File: src/rtl/spi_master_mmio_pkg.sv
// Shared types and constants for the MMIO SPI master: engine states, TX FIFO
// entry layout and the register select values on the address bit.
package spi_pkg;

    typedef enum logic [2:0] {
        IDLE  = 3'd0,
        SETUP = 3'd1,
        HIGH  = 3'd2,
        LOW   = 3'd3,
        DONE  = 3'd4
    } spi_state_t;

    typedef struct packed {
        logic       ign;
        logic [7:0] data;
    } spi_tx_entry_t;

    localparam logic SPI_DATA_ADDR = 1'b0;
    localparam logic SPI_STAT_ADDR = 1'b1;

endpackage

File: src/rtl/spi_master_mmio_if.sv
// MMIO-side bus of the SPI master: load/store strobes from the memory
// controller plus the data/status values it captures.
interface spi_master_mmio_if;
    // spi_wr and spi_rd are single-cycle strobes with no back-pressure: a store
    // that finds the TX FIFO full is dropped, a load of an empty RX FIFO is a no-op.
    logic       spi_wr;
    logic       spi_rd;
    logic       spi_addr;
    logic [7:0] spi_din;
    logic       spi_ignore_response;
    logic [7:0] spi_dout;
    logic       spi_buffer_full;
    logic       spi_buffer_empty;
    logic       spi_data_avail;

    modport master (
        output spi_wr, spi_rd, spi_addr, spi_din, spi_ignore_response,
        input  spi_dout, spi_buffer_full, spi_buffer_empty, spi_data_avail
    );

    modport slave (
        input  spi_wr, spi_rd, spi_addr, spi_din, spi_ignore_response,
        output spi_dout, spi_buffer_full, spi_buffer_empty, spi_data_avail
    );
endinterface

File: src/rtl/spi_master_mmio_sync_fifo.sv
// Show-ahead synchronous FIFO with count-based flags; a push and a pop in the
// same cycle both take effect. Pushes while full and pops while empty are ignored.
module sync_fifo #(
    parameter int WIDTH = 8,
    parameter int DEPTH = 8
) (
    input  logic                   clk,
    input  logic                   rst,
    input  logic                   push,
    input  logic [WIDTH-1:0]       wr_data,
    input  logic                   pop,
    output logic [WIDTH-1:0]       rd_data,
    output logic                   full,
    output logic                   empty,
    output logic [$clog2(DEPTH):0] count
);
    localparam int AW = $clog2(DEPTH);
    localparam int CW = AW + 1;

    logic [WIDTH-1:0] mem_q [DEPTH];
    logic [AW-1:0]    wr_ptr_q, wr_ptr_d;
    logic [AW-1:0]    rd_ptr_q, rd_ptr_d;
    logic [CW-1:0]    count_q, count_d;
    logic             do_push, do_pop;

    assign do_push = push && !full;
    assign do_pop  = pop && !empty;

    always_comb begin
        wr_ptr_d = wr_ptr_q + AW'(do_push);
        rd_ptr_d = rd_ptr_q + AW'(do_pop);
        count_d  = count_q + CW'(do_push) - CW'(do_pop);
    end

    always_ff @(posedge clk or posedge rst) begin
        if (rst) begin
            wr_ptr_q <= '0;
            rd_ptr_q <= '0;
            count_q  <= '0;
        end else begin
            wr_ptr_q <= wr_ptr_d;
            rd_ptr_q <= rd_ptr_d;
            count_q  <= count_d;
        end
    end

    always_ff @(posedge clk) begin
        if (do_push) mem_q[wr_ptr_q] <= wr_data;
    end

    assign rd_data = mem_q[rd_ptr_q];
    assign full    = (count_q == CW'(DEPTH));
    assign empty   = (count_q == '0);
    assign count   = count_q;
endmodule

File: src/rtl/spi_master_mmio.sv
// MMIO SPI master (mode 0, MSB first): stores fill a TX FIFO, the shift engine
// clocks bytes out on SCLK/MOSI and lands captured MISO bytes in an RX FIFO.
module spi_master_mmio
    import spi_pkg::*;
#(
    parameter int CLK_DIV    = 4,
    parameter int FIFO_DEPTH = 8
) (
    input  logic               clk,
    input  logic               rst,
    spi_master_mmio_if.slave   bus,
    output logic               sclk,
    output logic               mosi,
    input  logic               miso,
    output logic               cs_n,
    output spi_state_t         dbg_state
);
    localparam int DW = $clog2(CLK_DIV + 1);
    localparam int CW = $clog2(FIFO_DEPTH) + 1;
    localparam logic [DW-1:0] DIV_LAST = DW'(CLK_DIV - 1);

    spi_state_t    state_q, state_d;
    logic [DW-1:0] div_q, div_d;
    logic [2:0]    bit_q, bit_d;
    spi_tx_entry_t tx_q, tx_d;
    logic [7:0]    rx_q, rx_d;
    logic          sclk_q, sclk_d, cs_n_q, cs_n_d, mosi_q, mosi_d;

    spi_tx_entry_t tx_head;
    logic          tx_push, tx_pop, tx_full, tx_empty;
    logic [CW-1:0] tx_count;
    logic [7:0]    rx_head;
    logic          rx_push, rx_pop, rx_full, rx_empty;
    logic [CW-1:0] rx_count;
    logic          div_last, tx_avail, can_start, can_next;

    assign tx_push = bus.spi_wr && (bus.spi_addr == SPI_DATA_ADDR);
    assign rx_pop  = bus.spi_rd && (bus.spi_addr == SPI_DATA_ADDR);

    sync_fifo #(.WIDTH(9), .DEPTH(FIFO_DEPTH)) u_tx_fifo (
        .clk(clk), .rst(rst), .push(tx_push),
        .wr_data({bus.spi_ignore_response, bus.spi_din}),
        .pop(tx_pop), .rd_data(tx_head), .full(tx_full), .empty(tx_empty),
        .count(tx_count)
    );

    sync_fifo #(.WIDTH(8), .DEPTH(FIFO_DEPTH)) u_rx_fifo (
        .clk(clk), .rst(rst), .push(rx_push), .wr_data(rx_q),
        .pop(rx_pop), .rd_data(rx_head), .full(rx_full), .empty(rx_empty),
        .count(rx_count)
    );

    assign div_last  = (div_q == DIV_LAST);
    assign tx_avail  = (tx_count != '0);
    assign can_start = tx_avail && (tx_head.ign || !rx_full);
    // In DONE our own push has not landed yet, so reserve its slot before chaining.
    assign can_next  = tx_avail && (tx_head.ign ||
                       ((rx_count + CW'(!tx_q.ign)) < CW'(FIFO_DEPTH)));

    always_comb begin
        state_d = state_q;
        div_d   = div_q;
        bit_d   = bit_q;
        tx_d    = tx_q;
        rx_d    = rx_q;
        sclk_d  = sclk_q;
        cs_n_d  = cs_n_q;
        mosi_d  = mosi_q;
        tx_pop  = 1'b0;
        rx_push = 1'b0;
        case (state_q)
            IDLE: begin
                if (can_start) begin
                    tx_pop  = 1'b1;
                    tx_d    = tx_head;
                    cs_n_d  = 1'b0;
                    mosi_d  = tx_head.data[7];
                    div_d   = '0;
                    bit_d   = '0;
                    state_d = SETUP;
                end
            end
            SETUP, HIGH, LOW: begin
                if (!div_last) begin
                    div_d = div_q + 1'b1;
                end else begin
                    div_d = '0;
                    if (state_q == HIGH) begin
                        sclk_d  = 1'b0;
                        state_d = LOW;
                        if (bit_q != 3'd7) mosi_d = tx_q.data[3'd6 - bit_q];
                    end else if (state_q == LOW && bit_q == 3'd7) begin
                        state_d = DONE;
                    end else begin
                        if (state_q == LOW) bit_d = bit_q + 1'b1;
                        sclk_d  = 1'b1;
                        rx_d    = {rx_q[6:0], miso};
                        state_d = HIGH;
                    end
                end
            end
            DONE: begin
                rx_push = !tx_q.ign;
                if (can_next) begin
                    tx_pop  = 1'b1;
                    tx_d    = tx_head;
                    mosi_d  = tx_head.data[7];
                    div_d   = '0;
                    bit_d   = '0;
                    state_d = SETUP;
                end else begin
                    cs_n_d  = 1'b1;
                    state_d = IDLE;
                end
            end
            default: begin
                cs_n_d  = 1'b1;
                sclk_d  = 1'b0;
                state_d = IDLE;
            end
        endcase
    end

    always_ff @(posedge clk or posedge rst) begin
        if (rst) begin
            state_q <= IDLE;
            div_q   <= '0;
            bit_q   <= '0;
            tx_q    <= '0;
            rx_q    <= '0;
            sclk_q  <= 1'b0;
            cs_n_q  <= 1'b1;
            mosi_q  <= 1'b0;
        end else begin
            state_q <= state_d;
            div_q   <= div_d;
            bit_q   <= bit_d;
            tx_q    <= tx_d;
            rx_q    <= rx_d;
            sclk_q  <= sclk_d;
            cs_n_q  <= cs_n_d;
            mosi_q  <= mosi_d;
        end
    end

    assign sclk      = sclk_q;
    assign cs_n      = cs_n_q;
    assign mosi      = mosi_q;
    assign dbg_state = state_q;

    assign bus.spi_dout         = rx_empty ? 8'h00 : rx_head;
    assign bus.spi_buffer_full  = tx_full;
    assign bus.spi_buffer_empty = tx_empty && (state_q == IDLE);
    assign bus.spi_data_avail   = !rx_empty;
endmodule

File: src/flat_wrapper.sv
// flat-port wrapper written by rule: the top's interface ports become plain ports
module spi_master_mmio_flat import spi_pkg::*;
#(
    parameter int CLK_DIV    = 4,
    parameter int FIFO_DEPTH = 8
)
  (clk, rst, sclk, mosi, miso, cs_n, dbg_state, bus_spi_wr, bus_spi_rd, bus_spi_addr, bus_spi_din, bus_spi_ignore_response, bus_spi_dout, bus_spi_buffer_full, bus_spi_buffer_empty, bus_spi_data_avail);
  spi_master_mmio_if bus_i ();
  input  logic clk;
  input  logic rst;
  output logic sclk;
  output logic mosi;
  input  logic miso;
  output logic cs_n;
  output spi_state_t dbg_state;
  input wire logic [$bits(bus_i.spi_wr)-1:0] bus_spi_wr;
  input wire logic [$bits(bus_i.spi_rd)-1:0] bus_spi_rd;
  input wire logic [$bits(bus_i.spi_addr)-1:0] bus_spi_addr;
  input wire logic [$bits(bus_i.spi_din)-1:0] bus_spi_din;
  input wire logic [$bits(bus_i.spi_ignore_response)-1:0] bus_spi_ignore_response;
  output wire logic [$bits(bus_i.spi_dout)-1:0] bus_spi_dout;
  output wire logic [$bits(bus_i.spi_buffer_full)-1:0] bus_spi_buffer_full;
  output wire logic [$bits(bus_i.spi_buffer_empty)-1:0] bus_spi_buffer_empty;
  output wire logic [$bits(bus_i.spi_data_avail)-1:0] bus_spi_data_avail;
  assign bus_i.spi_wr = bus_spi_wr;
  assign bus_i.spi_rd = bus_spi_rd;
  assign bus_i.spi_addr = bus_spi_addr;
  assign bus_i.spi_din = bus_spi_din;
  assign bus_i.spi_ignore_response = bus_spi_ignore_response;
  assign bus_spi_dout = bus_i.spi_dout;
  assign bus_spi_buffer_full = bus_i.spi_buffer_full;
  assign bus_spi_buffer_empty = bus_i.spi_buffer_empty;
  assign bus_spi_data_avail = bus_i.spi_data_avail;
  spi_master_mmio #(.CLK_DIV(CLK_DIV), .FIFO_DEPTH(FIFO_DEPTH)) u_core (.clk(clk), .rst(rst), .bus(bus_i), .sclk(sclk), .mosi(mosi), .miso(miso), .cs_n(cs_n), .dbg_state(dbg_state));
endmodule
File: config.mk
export PLATFORM = asap7
export DESIGN_NAME = spi_master_mmio_flat
export DESIGN_NICKNAME = d
export VERILOG_FILES = /design/src/rtl/spi_master_mmio_pkg.sv /design/src/rtl/spi_master_mmio_if.sv /design/src/rtl/spi_master_mmio_sync_fifo.sv /design/src/rtl/spi_master_mmio.sv /design/src/flat_wrapper.sv
export SDC_FILE = /design/constraint.sdc
export NUM_CORES = 1
export LEC_CHECK = 0
export BUFFER_PORTS_ARGS = -buffer_cell BUFx4_ASAP7_75t_R
export CORE_UTILIZATION = 35
export CORNER = WC
export CTS_CLUSTER_SIZE = 10
export DETAILED_ROUTE_END_ITERATION = 10
export PLACE_DENSITY = 0.49
export SLEW_MARGIN = 20
export SYNTH_ARGS = -nofsm -noshare
export SYNTH_HDL_FRONTEND = slang
export SYNTH_HIERARCHICAL = 1
export SYNTH_MINIMUM_KEEP_SIZE = 0
export SYNTH_SLANG_ARGS = --single-unit
File: constraint.sdc
# times in ps, capacitances in fF
create_clock -name clk -period 970 [get_ports clk]
set_clock_uncertainty 5 [all_clocks]
set_input_delay 48.5 -clock clk [delete_from_list [all_inputs] [get_ports clk]]
set_output_delay 48.5 -clock clk [all_outputs]
set_load 1 [all_outputs]
==> Flow_metrics.wiki, run 1 <==
{| class="wikitable"
! Metric !! Value
|-
| Status || completed
|-
| Clock share of power || a little under a quarter
|-
| Remaining number of nets flagged by the antenna check after routing || 0
|-
| Global-route congestion overflow total || 0
|-
| Worst vdd rail ir drop || about 1200 uV
|-
| Placed cell count || between 1k and 1.5k
|-
| Internal || about 460 uW
|-
| Number of non-filler instances in the completed layout || 1339
|-
| CP endpoint kind || flop
|-
| Pins Over Slew Limit || 0
|-
| Register bit count reported by yosys || 185
|-
| Die X || approximately 22 microns
|-
| Min cycle time layout || 797.0 ps
|-
| Synthesized-area fraction occupied by xor and xnor cells || roughly 1.5%
|-
| Yosys Warn Count || 35
|-
| Worst hold slack || approximately 12 ps
|-
| Critical path peak fanout || 41
|-
| WP data arrival || 894 ps
|-
| CTS buffer count || 17
|-
| Hpwl dp || ~2100 microns
|-
| Number of instances resized during post-cts repair || 0
|-
| Cell seen most often among critical-path stages || INVx1_ASAP7_75t_R
|-
| Leakage || about 1800 nW
|-
| Largest family of logic cells by synthesized area || compound AO/OA/AOI/OAI gates
|-
| Fill cell count || around 2.0k
|-
| Clk root buf || BUFx4_ASAP7_75t_R
|-
| Post-CTS setup repair buffer count || 0
|-
| Average via count per standard cell || 7.102
|-
| Wire length per cell after detailed routing || 2.308 microns
|-
| Headroom to the max-slew limit || approximately a quarter
|-
| Die height || roughly 22 microns
|-
| Cell area after synthesis || 142.7 sq um
|-
| Number of top-level pins || 32
|-
| Length of the first detailed-routing pass in iterations || 4
|-
| Basic-gate share of the synthesized area counting and, or, nand and nor cells || between 20% and 30%
|-
| Fraction of final layout cells sized beyond drive strength 1 || between 20% and 30%
|-
| Initial core utilization || a little over a third
|-
| Number of clock sinks seen by CTS || between 150 and 200
|-
| Reg-to-reg setup timing slack || 173 ps
|-
| First-pass GRT wire length || 4749 microns
|-
| Die area || 492.4 sq um
|-
| RR Startpoint || u_core/u_rx_fifo/count[2]
|-
| Fin nets || 1196
|-
| Clock network latency to the later pin of the worst-skew pair || ~130 ps
|-
| Cell breakdown of the critical path || NAND3x2 -> OR2x6 -> INVx1 -> NAND2x1 -> OA21x2 -> OAI21x1 -> INVx1 -> INVx1 -> OR3x1 -> AND2x2 -> FAx1 -> XNOR2x2 -> XNOR2x2
|-
| Post-synthesis share of cell area spent on full adders, half adders and majority gates || less than 1%
|-
| Kind of critical path || flop to flop
|-
| Largest net degree at the start of global routing || between 40 and 50
|-
| Count of distinct cell types in the synthesized netlist || 43
|-
| Length in cells of the worst reg-to-reg path || 13
|-
| Number of maximum-capacitance violations || 0
|-
| Port-buffer cells || 31
|-
| Switching share of power || between 20% and 30%
|-
| Sequential element share of the synthesized area || approximately two fifths
|-
| Via count || 9509
|-
| Class of the worst hold path || primary input to flop
|-
| Number of remaining DRC errors || 0
|-
| Delay of the slowest cell on the worst path || 136 ps
|-
| Total routing resource utilization after global routing || 7.905%
|-
| Gate power share || around a third
|-
| Achievable clock frequency || about 1300 MHz
|-
| Fraction of the mapped netlist area in compound gates || about a quarter
|-
| Sequential Power Share || 41.6%
|-
| Required @ worst endpoint || 1067 ps
|-
| Final setup vio count || 0
|-
| Fraction of the cycle the final worst path needs || roughly 82%
|-
| Mean instance size in the synthesized netlist || between 0.1 and 0.15 sq um
|-
| Critical-path cell with the highest stage delay || DFFASRHQNx1_ASAP7_75t_R
|-
| Switching power || 199.0 uW
|-
| Total Wirelength || just over 3000 microns
|-
| Mapped Cells || 1113
|-
| Synthesis-to-finish area growth || 7.633%
|-
| Endpoint of the lowest-slack register-to-register path || u_core/u_tx_fifo/count[2]
|-
| Diode count || 0
|-
| Launching element type of the critical path || flop
|-
| Placement Rows || 74
|-
| Core Region || just over 400 sq um
|-
| Maximum buffer depth of the clock tree || 2
|-
| Register clock-pin slew on the reported worst setup and hold paths || between 20 and 25 ps
|-
| Transition time at the pin with the least slew margin || between 200 and 250 ps
|-
| Number of levels the H-tree was split into || 4
|-
| Total power density per cell area || 4324 nW/um^2
|-
| Weighted congestion reported at the end of routability-driven placement || approximately 0.56
|-
| Setup Total Neg Slack || 0 ps
|-
| Critical path origin || u_core/u_rx_fifo/count[2]
|-
| Unrepaired setup endpoints after global routing || false
|-
| Via count of the first global-routing pass || 8631
|-
| TritonCTS clock tree || done
|-
| Capture point of the critical path || u_core/u_tx_fifo/count[2]
|-
| Number of design-rule violations left by the first detailed-router iteration || between 150 and 200
|-
| Final Hold Viols || 0
|}
[kinds of logic (layout without fill, tap and decap cells)]
kind of cell    count (synthesis)  count (layout)
buf+inv                       237             269
xor+xnor                       13              13
flops                         185             185
compound gates                346             346
fa+ha+maj                       2               2
other cells                     3              49
simple gates                  327             327
[power by group through the flow]
stage / combinational, mW / clock (mW) / sequential, mW
floorplan: 0.207 / 0 / 0.271
global placement: 0.223 / 0 / 0.284
detailed placement: 0.223 / 0 / 0.285
CTS: 0.226 / 0.162 / 0.279
global route: 0.242 / 0.168 / 0.279
finish: 0.229 / 0.159 / 0.276
[through the flow]
stage | setup WS, ps | power [mW] | utilization (%) | cell area [sq um]
finish | 173.0 | 0.6640 | 38.16 | 153.6
global route | 141.6 | 0.6889 | 38.16 | 153.6
CTS | 177.9 | 0.6664 | 37.99 | 152.9
detailed placement | 182.6 | 0.5080 | 36.11 | 145.3
global placement | 185.1 | 0.5075 | 36.06 | 145.1
floorplan | 225.2 | 0.4787 | - | 144.7
[timing repair]
| action | in CTS | in global routing |
|---|---|---|
| hold buffers | 25 | 6 |
| endpoints found under the setup margin | 0 | 0 |
| endpoints found under the hold margin | 122 | 21 |
[metal layers]
layer  track usage [%]  routed length [microns]
M5               2.157                       58
M7                   0                        0
M6                   0                        0
M2               17.82                     1321
M3               16.48                     1583
M4               1.956                      127
[cell usage in the layout (no fill, tap or decap), types with 6 or more instances in the layout]
cell type                netlist  routed
INVx1_ASAP7_75t_R            160     161
DFFHQNx1_ASAP7_75t_R         136     136
AO21x1_ASAP7_75t_R           129     129
NAND2x1_ASAP7_75t_R           97      97
AND3x1_ASAP7_75t_R            82      82
OA211x2_ASAP7_75t_R           62      62
OA21x2_ASAP7_75t_R            51      51
DFFASRHQNx1_ASAP7_75t_R       49      49
TIEHIx1_ASAP7_75t_R            3      49
BUFx2_ASAP7_75t_R             30      40
AOI21x1_ASAP7_75t_R           40      40
AO21x2_ASAP7_75t_R            36      36
AND4x1_ASAP7_75t_R            35      35
BUFx4_ASAP7_75t_R              0      33
OR3x1_ASAP7_75t_R             32      32
NOR2x1_ASAP7_75t_R            28      28
AND2x2_ASAP7_75t_R            27      27
BUFx10_ASAP7_75t_R             0      18
OAI21x1_ASAP7_75t_R            9       9
XNOR2x2_ASAP7_75t_R            9       9
OA22x2_ASAP7_75t_R             9       9
NAND2x2_ASAP7_75t_R            6       6
[registers in the layout, indices dropped and copies added (netlist names)]
| signal | count |
|---|---|
| u_core/dbg_state | 3 |
| u_core/u_rx_fifo/mem_q | 64 |
| u_core/u_rx_fifo/wr_ptr_q | 3 |
| u_core/u_rx_fifo/count | 4 |
| u_core/rx_q | 8 |
| u_core/sclk | 1 |
| u_core/u_tx_fifo/count | 4 |
| u_core/u_rx_fifo/rd_ptr_q | 3 |
| u_core/div_q | 3 |
| u_core/tx_q | 9 |
| u_core/u_tx_fifo/mem_q | 72 |
| u_core/bit_q | 3 |
| u_core/cs_n | 1 |
| u_core/u_tx_fifo/rd_ptr_q | 3 |
| u_core/u_tx_fifo/wr_ptr_q | 3 |
| u_core/mosi | 1 |
[cell type report]
class	instances	area, sq um	area share (%)
multi-input cells	688	69.37	45.17
tie cells	49	2.143	1.396
flip-flops and latches	185	58.23	37.92
well taps	148	4.316	2.810
inverters	163	7.203	4.690
clock buffers	26	5.453	3.551
repair buffers	75	6.546	4.263
clock inverters	5	0.3062	0.1994
[worst max-delay path: cells and delay by family, from the launching register on]
kind,cells,cell delay [ps]
xor gates and xnor gates,2,107
DFF,1,136
and+or+nand+nor,5,255
adders and majority gates,1,34
AOI/OAI and AO/OA,2,81
buffers and inverters,3,137
[cells in the mapped netlist, drive strengths merged]
master	n	area, sq um
AND2	31	2.945
AO32	3	0.3499
DFFASRHQN	49	18.57
XOR2	1	0.1604
AND3	82	7.173
OR3	32	2.799
OA21	51	5.205
DFFHQN	136	39.66
INV	163	7.188
NAND3	4	1.166
OR2	4	0.5249
AO31	1	0.2333
BUF	74	7.757
AO221	3	0.4374
AO22	1	0.1312
AO21	165	14.96
OA31	1	0.2187
AND4	37	3.805
AOI21	40	4.666
TIEHI	3	0.1312
OR4	5	0.5249
OA211	62	7.232
NAND2	103	9.360
NOR2	28	2.449
XNOR2	12	1.968
OA22	9	1.312
OAI21	9	1.050
AOI211	1	0.1750
FA	2	0.4082
AND5	1	0.1166
[worst min path at each step]
stage                         from                           end  slack, ps  cells past startpoint
floorplan                      rst     u_core/u_rx_fifo/count[0]         48                      1
global placement       u_core/cs_n                   u_core/cs_n         78                      1
detailed placement     u_core/cs_n                   u_core/cs_n         79                      1
CTS                 bus_spi_din[2]  u_core/u_tx_fifo/mem_q[4][2]          2                      4
global route            bus_spi_wr  u_core/u_tx_fifo/wr_ptr_q[0]        0.9                      4
finish                  bus_spi_wr  u_core/u_tx_fifo/wr_ptr_q[0]         12                      4
No activity file was read; power rests on OpenSTA's default activity.
==> run 2, diff against run 1 <==
--- a/config.mk
+++ b/config.mk
@@ -10,7 +10,7 @@
 export CORNER = WC
 export CTS_CLUSTER_SIZE = 10
 export DETAILED_ROUTE_END_ITERATION = 10
-export PLACE_DENSITY = 0.49
+export PLACE_DENSITY = 0.51
 export SLEW_MARGIN = 20
 export SYNTH_ARGS = -nofsm -noshare
 export SYNTH_HDL_FRONTEND = slang
==> constraint.sdc (replaced) <==
# times in ps, capacitances in fF
create_clock -name clk -period 665 [get_ports clk]
set_clock_uncertainty 5 [all_clocks]
set_input_delay 33.25 -clock clk [delete_from_list [all_inputs] [get_ports clk]]
set_output_delay 33.25 -clock clk [all_outputs]
set_load 1 [all_outputs]
==> run 2 against run 1 <==
  * Clock-buffer cell count grew 1
  * Core utilization grew 0.16 points
  * Clock power grew 35%
  * Critical path depth shrank 2
  * Worst setup slack lost 150 ps
  * Critical path type unchanged
  * Critical endpoint unchanged
  * Largest cell class unchanged
  * Largest power group unchanged
  * Highest routed layer unchanged
==> Flow_metrics.wiki, run 2 (synthesized netlist as in run 1, its figures left out) <==
{| class="wikitable"
! Metric !! Value
|-
| Status || completed
|-
| Number of non-filler instances in the completed layout || between 1k and 1.5k
|-
| GR M4 Demand/Resource || around 2.4%
|-
| Utilization after layout || 38.32%
|-
| Final Hold Viols || 0
|-
| Final setup vio count || 0
|-
| Critical path peak fanout || 9
|-
| Transition time at the pin with the least slew margin || between 200 and 250 ps
|-
| Sum of routed wire segments on M2 || 1298 microns
|-
| Sequential Power Share || a little over 40%
|-
| Total routing resource utilization after global routing || around 7.8%
|-
| Largest net degree at the start of global routing || 65
|-
| Endpoint of the lowest-slack register-to-register path || u_core/u_tx_fifo/count[2]
|-
| Achievable clock frequency || approximately 1600 MHz
|-
| Length of the first detailed-routing pass in iterations || 4
|-
| Total Power || around 960 uW
|-
| Via count || ~9.6k
|-
| Hpwl dp || 2081 microns
|-
| Register clock-pin slew on the reported worst setup and hold paths || roughly 25 ps
|-
| Weighted congestion reported at the end of routability-driven placement || ~0.55
|-
| Wire length per cell after detailed routing || 2.252 microns
|-
| Total Wirelength || ~3000 microns
|-
| Min cycle time layout || approximately 640 ps
|-
| Most common library cell in the layout ignoring fill and taps || INVx1_ASAP7_75t_R
|-
| Die area || a little under 500 sq um
|-
| Switching share of power || a little under a third
|-
| Most used cells in the layout excluding fill and tap cells || INVx1_ASAP7_75t_R (157), DFFHQNx1_ASAP7_75t_R (136), AO21x1_ASAP7_75t_R (129)
|-
| Worst min-delay path startpoint || bus_spi_rd
|-
| Placed cell count || ~1.3k
|-
| Via count of the first global-routing pass || approximately 8.5k
|-
| Reg-to-reg setup timing slack || around 27 ps
|-
| First-pass GRT wire length || 4675 microns
|-
| Synthesis-to-finish area growth || 8.073%
|-
| Reg with most FFs || u_core/u_tx_fifo/mem_q
|-
| CTS buffer count || 17
|-
| CP endpoint kind || flop
|-
| Flip-flop count of the largest register after layout || 72
|-
| Global-route congestion overflow total || 0
|-
| Initial core utilization || between 30% and 40%
|-
| Maximum buffer depth of the clock tree || 2
|-
| Die X || roughly 22 microns
|-
| Launching element type of the critical path || flop
|-
| Clk root buf || BUFx4_ASAP7_75t_R
|-
| Clock network latency to the later pin of the worst-skew pair || 135 ps
|-
| M3 Resource Use GR || 15.64%
|-
| Remaining number of nets flagged by the antenna check after routing || 0
|-
| Pins Over Slew Limit || 0
|-
| M2 Usage GRT || between 10% and 20%
|-
| Unrepaired setup endpoints after global routing || false
|-
| Number of clock sinks seen by CTS || 185
|-
| Fraction of final layout cells sized beyond drive strength 1 || 28.61%
|-
| Number of levels the H-tree was split into || 4
|-
| Number of maximum-capacitance violations || 0
|-
| Placement Rows || between 70 and 80
|-
| Leakage || about 1800 nW
|-
| Total of hold buffers inserted after clock tree synthesis || 27
|-
| Number of remaining DRC errors || 0
|-
| Regs by FF count || u_core/u_tx_fifo/mem_q x72, u_core/u_rx_fifo/mem_q x64, u_core/tx_q x9
|-
| Class of the worst hold path || primary input to flop
|-
| Fill cell count || 1994
|-
| Length of routed M4 wiring || around 170 microns
|-
| RR Startpoint || u_core/u_rx_fifo/count[0]
|-
| Core Region || 402.4 sq um
|-
| Total power density per cell area || about 6200 nW/um^2
|-
| Most utilized layer in the global route result || M2
|-
| Number of instances resized during post-cts repair || 0
|-
| Fin nets || ~1.2k
|-
| Length in cells of the worst reg-to-reg path || 11
|-
| Depth of the worst hold-timing path || 5
|-
| Port-buffer cells || 31
|-
| Number of top-level pins || 32
|-
| Clock share of power || between 20% and 30%
|-
| Worst vdd rail ir drop || between 2000 and 2500 uV
|-
| Setup Total Neg Slack || 0 ps
|-
| Headroom to the max-slew limit || about 27%
|-
| Number of design-rule violations left by the first detailed-router iteration || between 200 and 300
|-
| Gate power share || between 30% and 40%
|-
| Fraction of the cycle the final worst path needs || about 96%
|-
| Total length of routed M3 wires || about 1500 microns
|-
| Sink of the worst hold path || u_core/u_rx_fifo/count[3]
|-
| Kind of critical path || flop to flop
|-
| Internal || 662.4 uW
|-
| Average via count per standard cell || 7.124
|-
| Diode count || 0
|-
| Die height || ~22 microns
|-
| TritonCTS clock tree || done
|-
| Required @ worst endpoint || about 770 ps
|-
| WP data arrival || 740 ps
|-
| Switching power || ~300 uW
|-
| Post-CTS setup repair buffer count || 0
|}
==> run 2: cell type report <==
type | count | area (sq um) | area share (%)
clock buffers | 27 | 4.928 | 3.196
clock inverters | 5 | 0.3645 | 0.2364
inverters | 163 | 7.232 | 4.690
multi-input cells | 688 | 69.37 | 44.99
flip-flops and latches | 185 | 58.23 | 37.76
well taps | 148 | 4.316 | 2.799
tie cells | 49 | 2.143 | 1.390
repair buffers | 89 | 7.611 | 4.936
==> run 2: routing by layer <==
metal | up-vias | share of wire (%)
M2 | 5438 | 43
M3 | 323 | 50
M7 | - | 0
M4 | 36 | 5.5
M5 | 0 | 1.5
M6 | 0 | 0
M1 | 3849 | -
==> run 2: how the worst max path moves through the flow <==
stage	startpoint	slack [ps]	endpoint	cells after the start
6_report	u_core/u_rx_fifo/count[0]	27	u_core/u_tx_fifo/count[2]	11
5_1_grt	u_core/u_rx_fifo/rd_ptr_q[1]	7	bus_spi_dout[7]	7
4_1_cts	u_core/u_rx_fifo/count[0]	27	u_core/u_tx_fifo/count[2]	11
3_5_place_dp	u_core/u_rx_fifo/count[0]	28	u_core/u_tx_fifo/count[2]	11
3_3_place_gp	u_core/u_rx_fifo/count[0]	36	u_core/u_tx_fifo/count[2]	11
2_1_floorplan	u_core/u_tx_fifo/rd_ptr_q[1]	-26	u_core/u_tx_fifo/count[2]	14
==> run 2: critical path, cell delays in order (launching register included) <==
cell and delay (ps):
DFFASRHQNx1_ASAP7_75t_R 116, INVx1_ASAP7_75t_R 33, AND4x1_ASAP7_75t_R 63, XNOR2x2_ASAP7_75t_R 64, OA21x2_ASAP7_75t_R 40, OAI21x1_ASAP7_75t_R 26, INVx2_ASAP7_75t_R 30, OR3x1_ASAP7_75t_R 52
AND2x2_ASAP7_75t_R 37, FAx1_ASAP7_75t_R 38, XNOR2x2_ASAP7_75t_R 64, XNOR2x2_ASAP7_75t_R 43
==> run 2: metrics by stage <==
stage / setup WS (ps) / hold slack, ps / area (sq um)
after floorplan: -26.45 / 32.89 / 145.3
after detailed placement: 27.79 / 80.09 / 146.7
after global routing: 6.674 / 0.2595 / 154.2
after CTS: 26.71 / 6.175 / 153.9
after global placement: 36.36 / 78.78 / 146.7
final: 27.26 / 12.86 / 154.2
==> run 2: power by group through the flow <==
| stage | clock (mW) | combinational [mW] | sequential (mW) |
|---|---|---|---|
| floorplan | 0 | 0.303 | 0.396 |
| global placement | 0 | 0.348 | 0.399 |
| detailed placement | 0 | 0.348 | 0.400 |
| CTS | 0.220 | 0.352 | 0.391 |
| global route | 0.229 | 0.370 | 0.395 |
| finish | 0.215 | 0.350 | 0.391 |
==> run 3, diff against run 2 <==
--- a/config.mk
+++ b/config.mk
@@ -5,6 +5,7 @@
 export SDC_FILE = /design/constraint.sdc
 export NUM_CORES = 1
 export LEC_CHECK = 0
+export ABC_AREA = 1
 export BUFFER_PORTS_ARGS = -buffer_cell BUFx4_ASAP7_75t_R
 export CORE_UTILIZATION = 35
 export CORNER = WC
@@ -17,3 +18,4 @@
 export SYNTH_HIERARCHICAL = 1
 export SYNTH_MINIMUM_KEEP_SIZE = 0
 export SYNTH_SLANG_ARGS = --single-unit
+export TNS_END_PERCENT = 20
==> run 3 against run 2 <==
  * First-iteration DRC count fell by 49%
  * Clock-buffer cell count fell by 4
  * The flow now finishes with violations (negative setup slack)
  * Clock power rose by 18%
  * Synthesized area fell by 5.4%
  * Highest routed layer unchanged
  * Total power rose by 42%
  * Non-clock buffer count rose by 8
  * Critical path type unchanged
  * Sequential share of layout area rose by 0.86 points
  * Core utilization rose by 1.2 points
  * Global-route usage fell by 0.60 points
==> Flow_metrics.wiki, run 3 <==
{| class="wikitable"
! Metric !! Value
|-
| Status || complete, but fails checks
|-
| Violated checks || negative setup slack
|-
| Length of the first detailed-routing pass in iterations || 3
|-
| Port-buffer cells || 31
|-
| Class of the worst hold path || primary input to async pin
|-
| Sequential element share of the synthesized area || 43.15%
|-
| Min cycle time layout || around 710 ps
|-
| Number of clock sinks seen by CTS || roughly 190
|-
| Maximum buffer depth of the clock tree || 2
|-
| Sequential Power Share || ~33%
|-
| Share of synthesized registers carrying an async set or reset || a little over a quarter
|-
| Pins Over Slew Limit || 0
|-
| Delay of the slowest cell on the worst path || roughly 95 ps
|-
| Synthesis-to-finish area growth || 11.70%
|-
| Diode count || 0
|-
| CTS buffer count || 17
|-
| Achievable clock frequency || about 1400 MHz
|-
| Headroom to the max-slew limit || about a third
|-
| Prevailing post-synth register cell || DFFHQNx1_ASAP7_75t_R
|-
| Number of levels the H-tree was split into || 4
|-
| Total Power || between 1 and 1.5 mW
|-
| Library cell with the largest summed area after synthesis || DFFHQNx1_ASAP7_75t_R
|-
| Wire length per cell after detailed routing || 2.108 microns
|-
| Register bit count reported by yosys || 185
|-
| Fin nets || approximately 1.1k
|-
| Cell area after synthesis || 135.0 sq um
|-
| Most utilized layer in the global route result || M2
|-
| Final setup margin || -43.47 ps
|-
| Core Region || around 380 sq um
|-
| Mapped Cells || 984
|-
| Register Area || 58.23 sq um
|-
| Switching share of power || ~36%
|-
| Worst vdd rail ir drop || 2652 uV
|-
| Die area || approximately 470 sq um
|-
| Critical path peak fanout || 4
|-
| Leakage || about 1700 nW
|-
| Critical-path cell with the highest stage delay || DFFASRHQNx1_ASAP7_75t_R
|-
| Count of distinct cell types in the synthesized netlist || 38
|-
| Pre-CTS setup slack || -51.09 ps
|-
| Top post-synthesis cells by count || NAND2x1_ASAP7_75t_R (183), AO21x1_ASAP7_75t_R (181), DFFHQNx1_ASAP7_75t_R (136), OA21x2_ASAP7_75t_R (136), INVx1_ASAP7_75t_R (62)
|-
| Via count || ~8.5k
|-
| Fraction of final layout cells sized beyond drive strength 1 || about a third
|-
| Number of remaining DRC errors || 0
|-
| Via count of the first global-routing pass || a little under 8k
|-
| Multi-input combinational cell area || about 68 sq um
|-
| Most frequent cell after synthesis || NAND2x1_ASAP7_75t_R
|-
| Largest net degree at the start of global routing || 35
|-
| Final Hold Viols || 0
|-
| Hpwl dp || between 1500 and 2000 microns
|-
| Mean instance size in the synthesized netlist || 0.1372 sq um
|-
| Flip-flop count of the largest register after layout || slightly above 70
|-
| Internal || approximately 870 uW
|-
| Unrepaired setup endpoints after global routing || true
|-
| Number of design-rule violations left by the first detailed-router iteration || approximately 130
|-
| Total power density per cell area || about 9000 nW/um^2
|-
| Average via count per standard cell || roughly 6.8
|-
| Yosys Warn Count || 35
|-
| Most used cells in the layout excluding fill and tap cells || NAND2x1_ASAP7_75t_R (182), AO21x1_ASAP7_75t_R (181), OA21x2_ASAP7_75t_R (136), DFFHQNx1_ASAP7_75t_R (136), BUFx2_ASAP7_75t_R (61)
|-
| Transition time at the pin with the least slew margin || between 200 and 250 ps
|-
| Die height || 21.64 microns
|-
| Register clock-pin slew on the reported worst setup and hold paths || 29 ps
|-
| Share of the synthesized area in the top cell type || 29.38%
|-
| Fill cell count || between 1.5k and 2k
|-
| Placed cell count || roughly 1.2k
|-
| Die X || roughly 22 microns
|-
| TritonCTS clock tree || done
|-
| Cell seen most often among critical-path stages || AO21x1_ASAP7_75t_R
|-
| Total Wirelength || roughly 2700 microns
|-
| Leading cell types by total area after synthesis || DFFHQNx1_ASAP7_75t_R (29%), DFFASRHQNx1_ASAP7_75t_R (14%), NAND2x1_ASAP7_75t_R (12%)
|-
| Clock network latency to the later pin of the worst-skew pair || 132 ps
|-
| Most common library cell in the layout ignoring fill and taps || NAND2x1_ASAP7_75t_R
|-
| GR M4 Demand/Resource || 1.857%
|-
| Reg with most FFs || u_core/u_tx_fifo/mem_q
|-
| Number of maximum-capacitance violations || 0
|-
| First-pass GRT wire length || ~4200 microns
|-
| Required @ worst endpoint || 760 ps
|-
| Number of non-filler instances in the completed layout || approximately 1.3k
|-
| CP endpoint kind || flop
|-
| Final setup vio count || 1
|-
| Global-route congestion overflow total || 0
|-
| Placement Rows || slightly above 70
|-
| Total routing resource utilization after global routing || 7.161%
|-
| WP data arrival || about 800 ps
|-
| Fraction of the cycle the final worst path needs || 106.5%
|-
| Launching element type of the critical path || flop
|-
| Remaining number of nets flagged by the antenna check after routing || 0
|-
| Switching power || slightly below 500 uW
|-
| Cell breakdown of the critical path || BUFx3 -> INVx3 -> AO21x1 -> AO21x1 -> AO21x1 -> NAND2x1 -> INVx1 -> NAND2x1 -> AND4x1 -> AOI21x1 -> INVx3 -> OAI21x1 -> INVx2 -> NOR2x1 -> OR2x2 -> NAND2x2 -> FAx1 -> XOR2x2 -> XOR2x2
|-
| Initial core utilization || ~35%
|-
| Kind of critical path || flop to flop
|-
| Clock share of power || between 10% and 20%
|-
| Gate power share || between 40% and 50%
|-
| M2 Usage GRT || roughly 18%
|-
| Clk root buf || BUFx4_ASAP7_75t_R
|-
| Number of top-level pins || 32
|-
| M3 Resource Use GR || 14.03%
|-
| Regs by FF count || u_core/u_tx_fifo/mem_q x72, u_core/u_rx_fifo/mem_q x64, u_core/tx_q x9
|-
| Weighted congestion reported at the end of routability-driven placement || 0.5321
|}
-- run 3: cell types whose count changed after synthesis, sizes merged, moves of 28 or more --
cell | previous run | this run
BUF | 74 | 44
NOR2 | 28 | 56
AND4 | 37 | 1
OA21 | 51 | 136
OA211 | 62 | 0
NAND2 | 103 | 204
AND3 | 82 | 6
INV | 163 | 68
OR3 | 32 | 3
-- run 3: worst paths after layout --
check / from / endpoint / slack (ps) / cells after the start
setup / recovery: u_core/u_tx_fifo/rd_ptr_q[1] / u_core/u_tx_fifo/count[2] / -43 / 19
hold / removal: rst / u_core/u_tx_fifo/count[1] / 3 / 4
setup reg to reg: u_core/u_tx_fifo/rd_ptr_q[1] / u_core/u_tx_fifo/count[2] / -43 / 19
hold reg to reg: u_core/tx_q[6] / u_core/tx_q[6] / 79 / 1
max in group asynchronous: rst / u_core/cs_n / 522 / 4
min in group clk: bus_spi_din[0] / u_core/u_tx_fifo/mem_q[7][0] / 13 / 4
-- run 3: worst max-delay path: cells and delay by family, from the launching register on --
| family | cells | cell delay, ps |
|---|---|---|
| flip-flops | 1 | 95 |
| AO/OA/AOI/OAI | 5 | 152 |
| AND/OR/NAND/NOR | 6 | 192 |
| XOR/XNOR | 2 | 96 |
| buffers and inverters | 5 | 103 |
| adder cells (fa/ha/maj) | 1 | 33 |
-- run 3: power groups by stage --
stage / combinational [mW] / clock [mW] / sequential (mW)
6_report: 0.661 / 0.253 / 0.448
2_1_floorplan: 0.565 / 0 / 0.449
5_1_grt: 0.698 / 0.265 / 0.454
3_5_place_dp: 0.650 / 0 / 0.458
3_3_place_gp: 0.650 / 0 / 0.457
4_1_cts: 0.659 / 0.256 / 0.449
-- run 3: what timing repair did --
| action | 4_1_cts | 5_1_grt |
|---|---|---|
| hold buffers | 25 | 0 |
| setup endpoints to repair | 1 | 2 |
| gates cloned | 0 | 0 |
| resized for setup | 0 | 2 |
| pin swaps | 0 | 6 |
| hold endpoints to repair | 123 | 0 |
| setup buffers | 4 | 3 |
-- run 3: area by class of cell --
type | count | share of cell area, %
flip-flops and latches | 185 | 38.63
repair buffers | 97 | 5.377
well taps | 144 | 2.785
clock buffers | 23 | 3.646
multi-input cells | 684 | 44.88
inverters | 68 | 2.234
tie cells | 49 | 1.422
clock inverters | 9 | 1.025
-- run 3: stage by stage --
stage | area (sq um) | utilization [%] | setup TNS (ps) | hold slack, ps
global placement | 141.0 | 37.01 | -46.19 | 77.30
floorplan | 137.3 | - | -362.1 | 32.89
detailed placement | 141.0 | 37.01 | -51.09 | 79.68
global route | 150.8 | 39.56 | -84.38 | 1.319
finish | 150.8 | 39.56 | -43.47 | 2.848
CTS | 150.2 | 39.42 | -47.83 | 2.238
-- run 3: cell families (layout without fill, tap and decap cells) --
| group | after synthesis | count (layout) | share of synthesized area [%] |
|---|---|---|---|
| AOI/OAI and AO/OA | 368 | 368 | 26.66 |
| xor gates and xnor gates | 22 | 22 | 2.614 |
| adders and majority gates | 2 | 2 | 0.3025 |
| buffers and inverters | 112 | 197 | 6.665 |
| DFF | 185 | 185 | 43.15 |
| other | 3 | 49 | 0.09722 |
| and+or+nand+nor | 292 | 292 | 20.51 |
-- run 3: per-layer routing --
metal | wire length, microns | part of all wire [%]
M2 | 1221 | 46
M3 | 1278 | 48
M4 | 117 | 4.4
M5 | 37 | 1.4
M6 | 0 | 0
M7 | 0 | 0
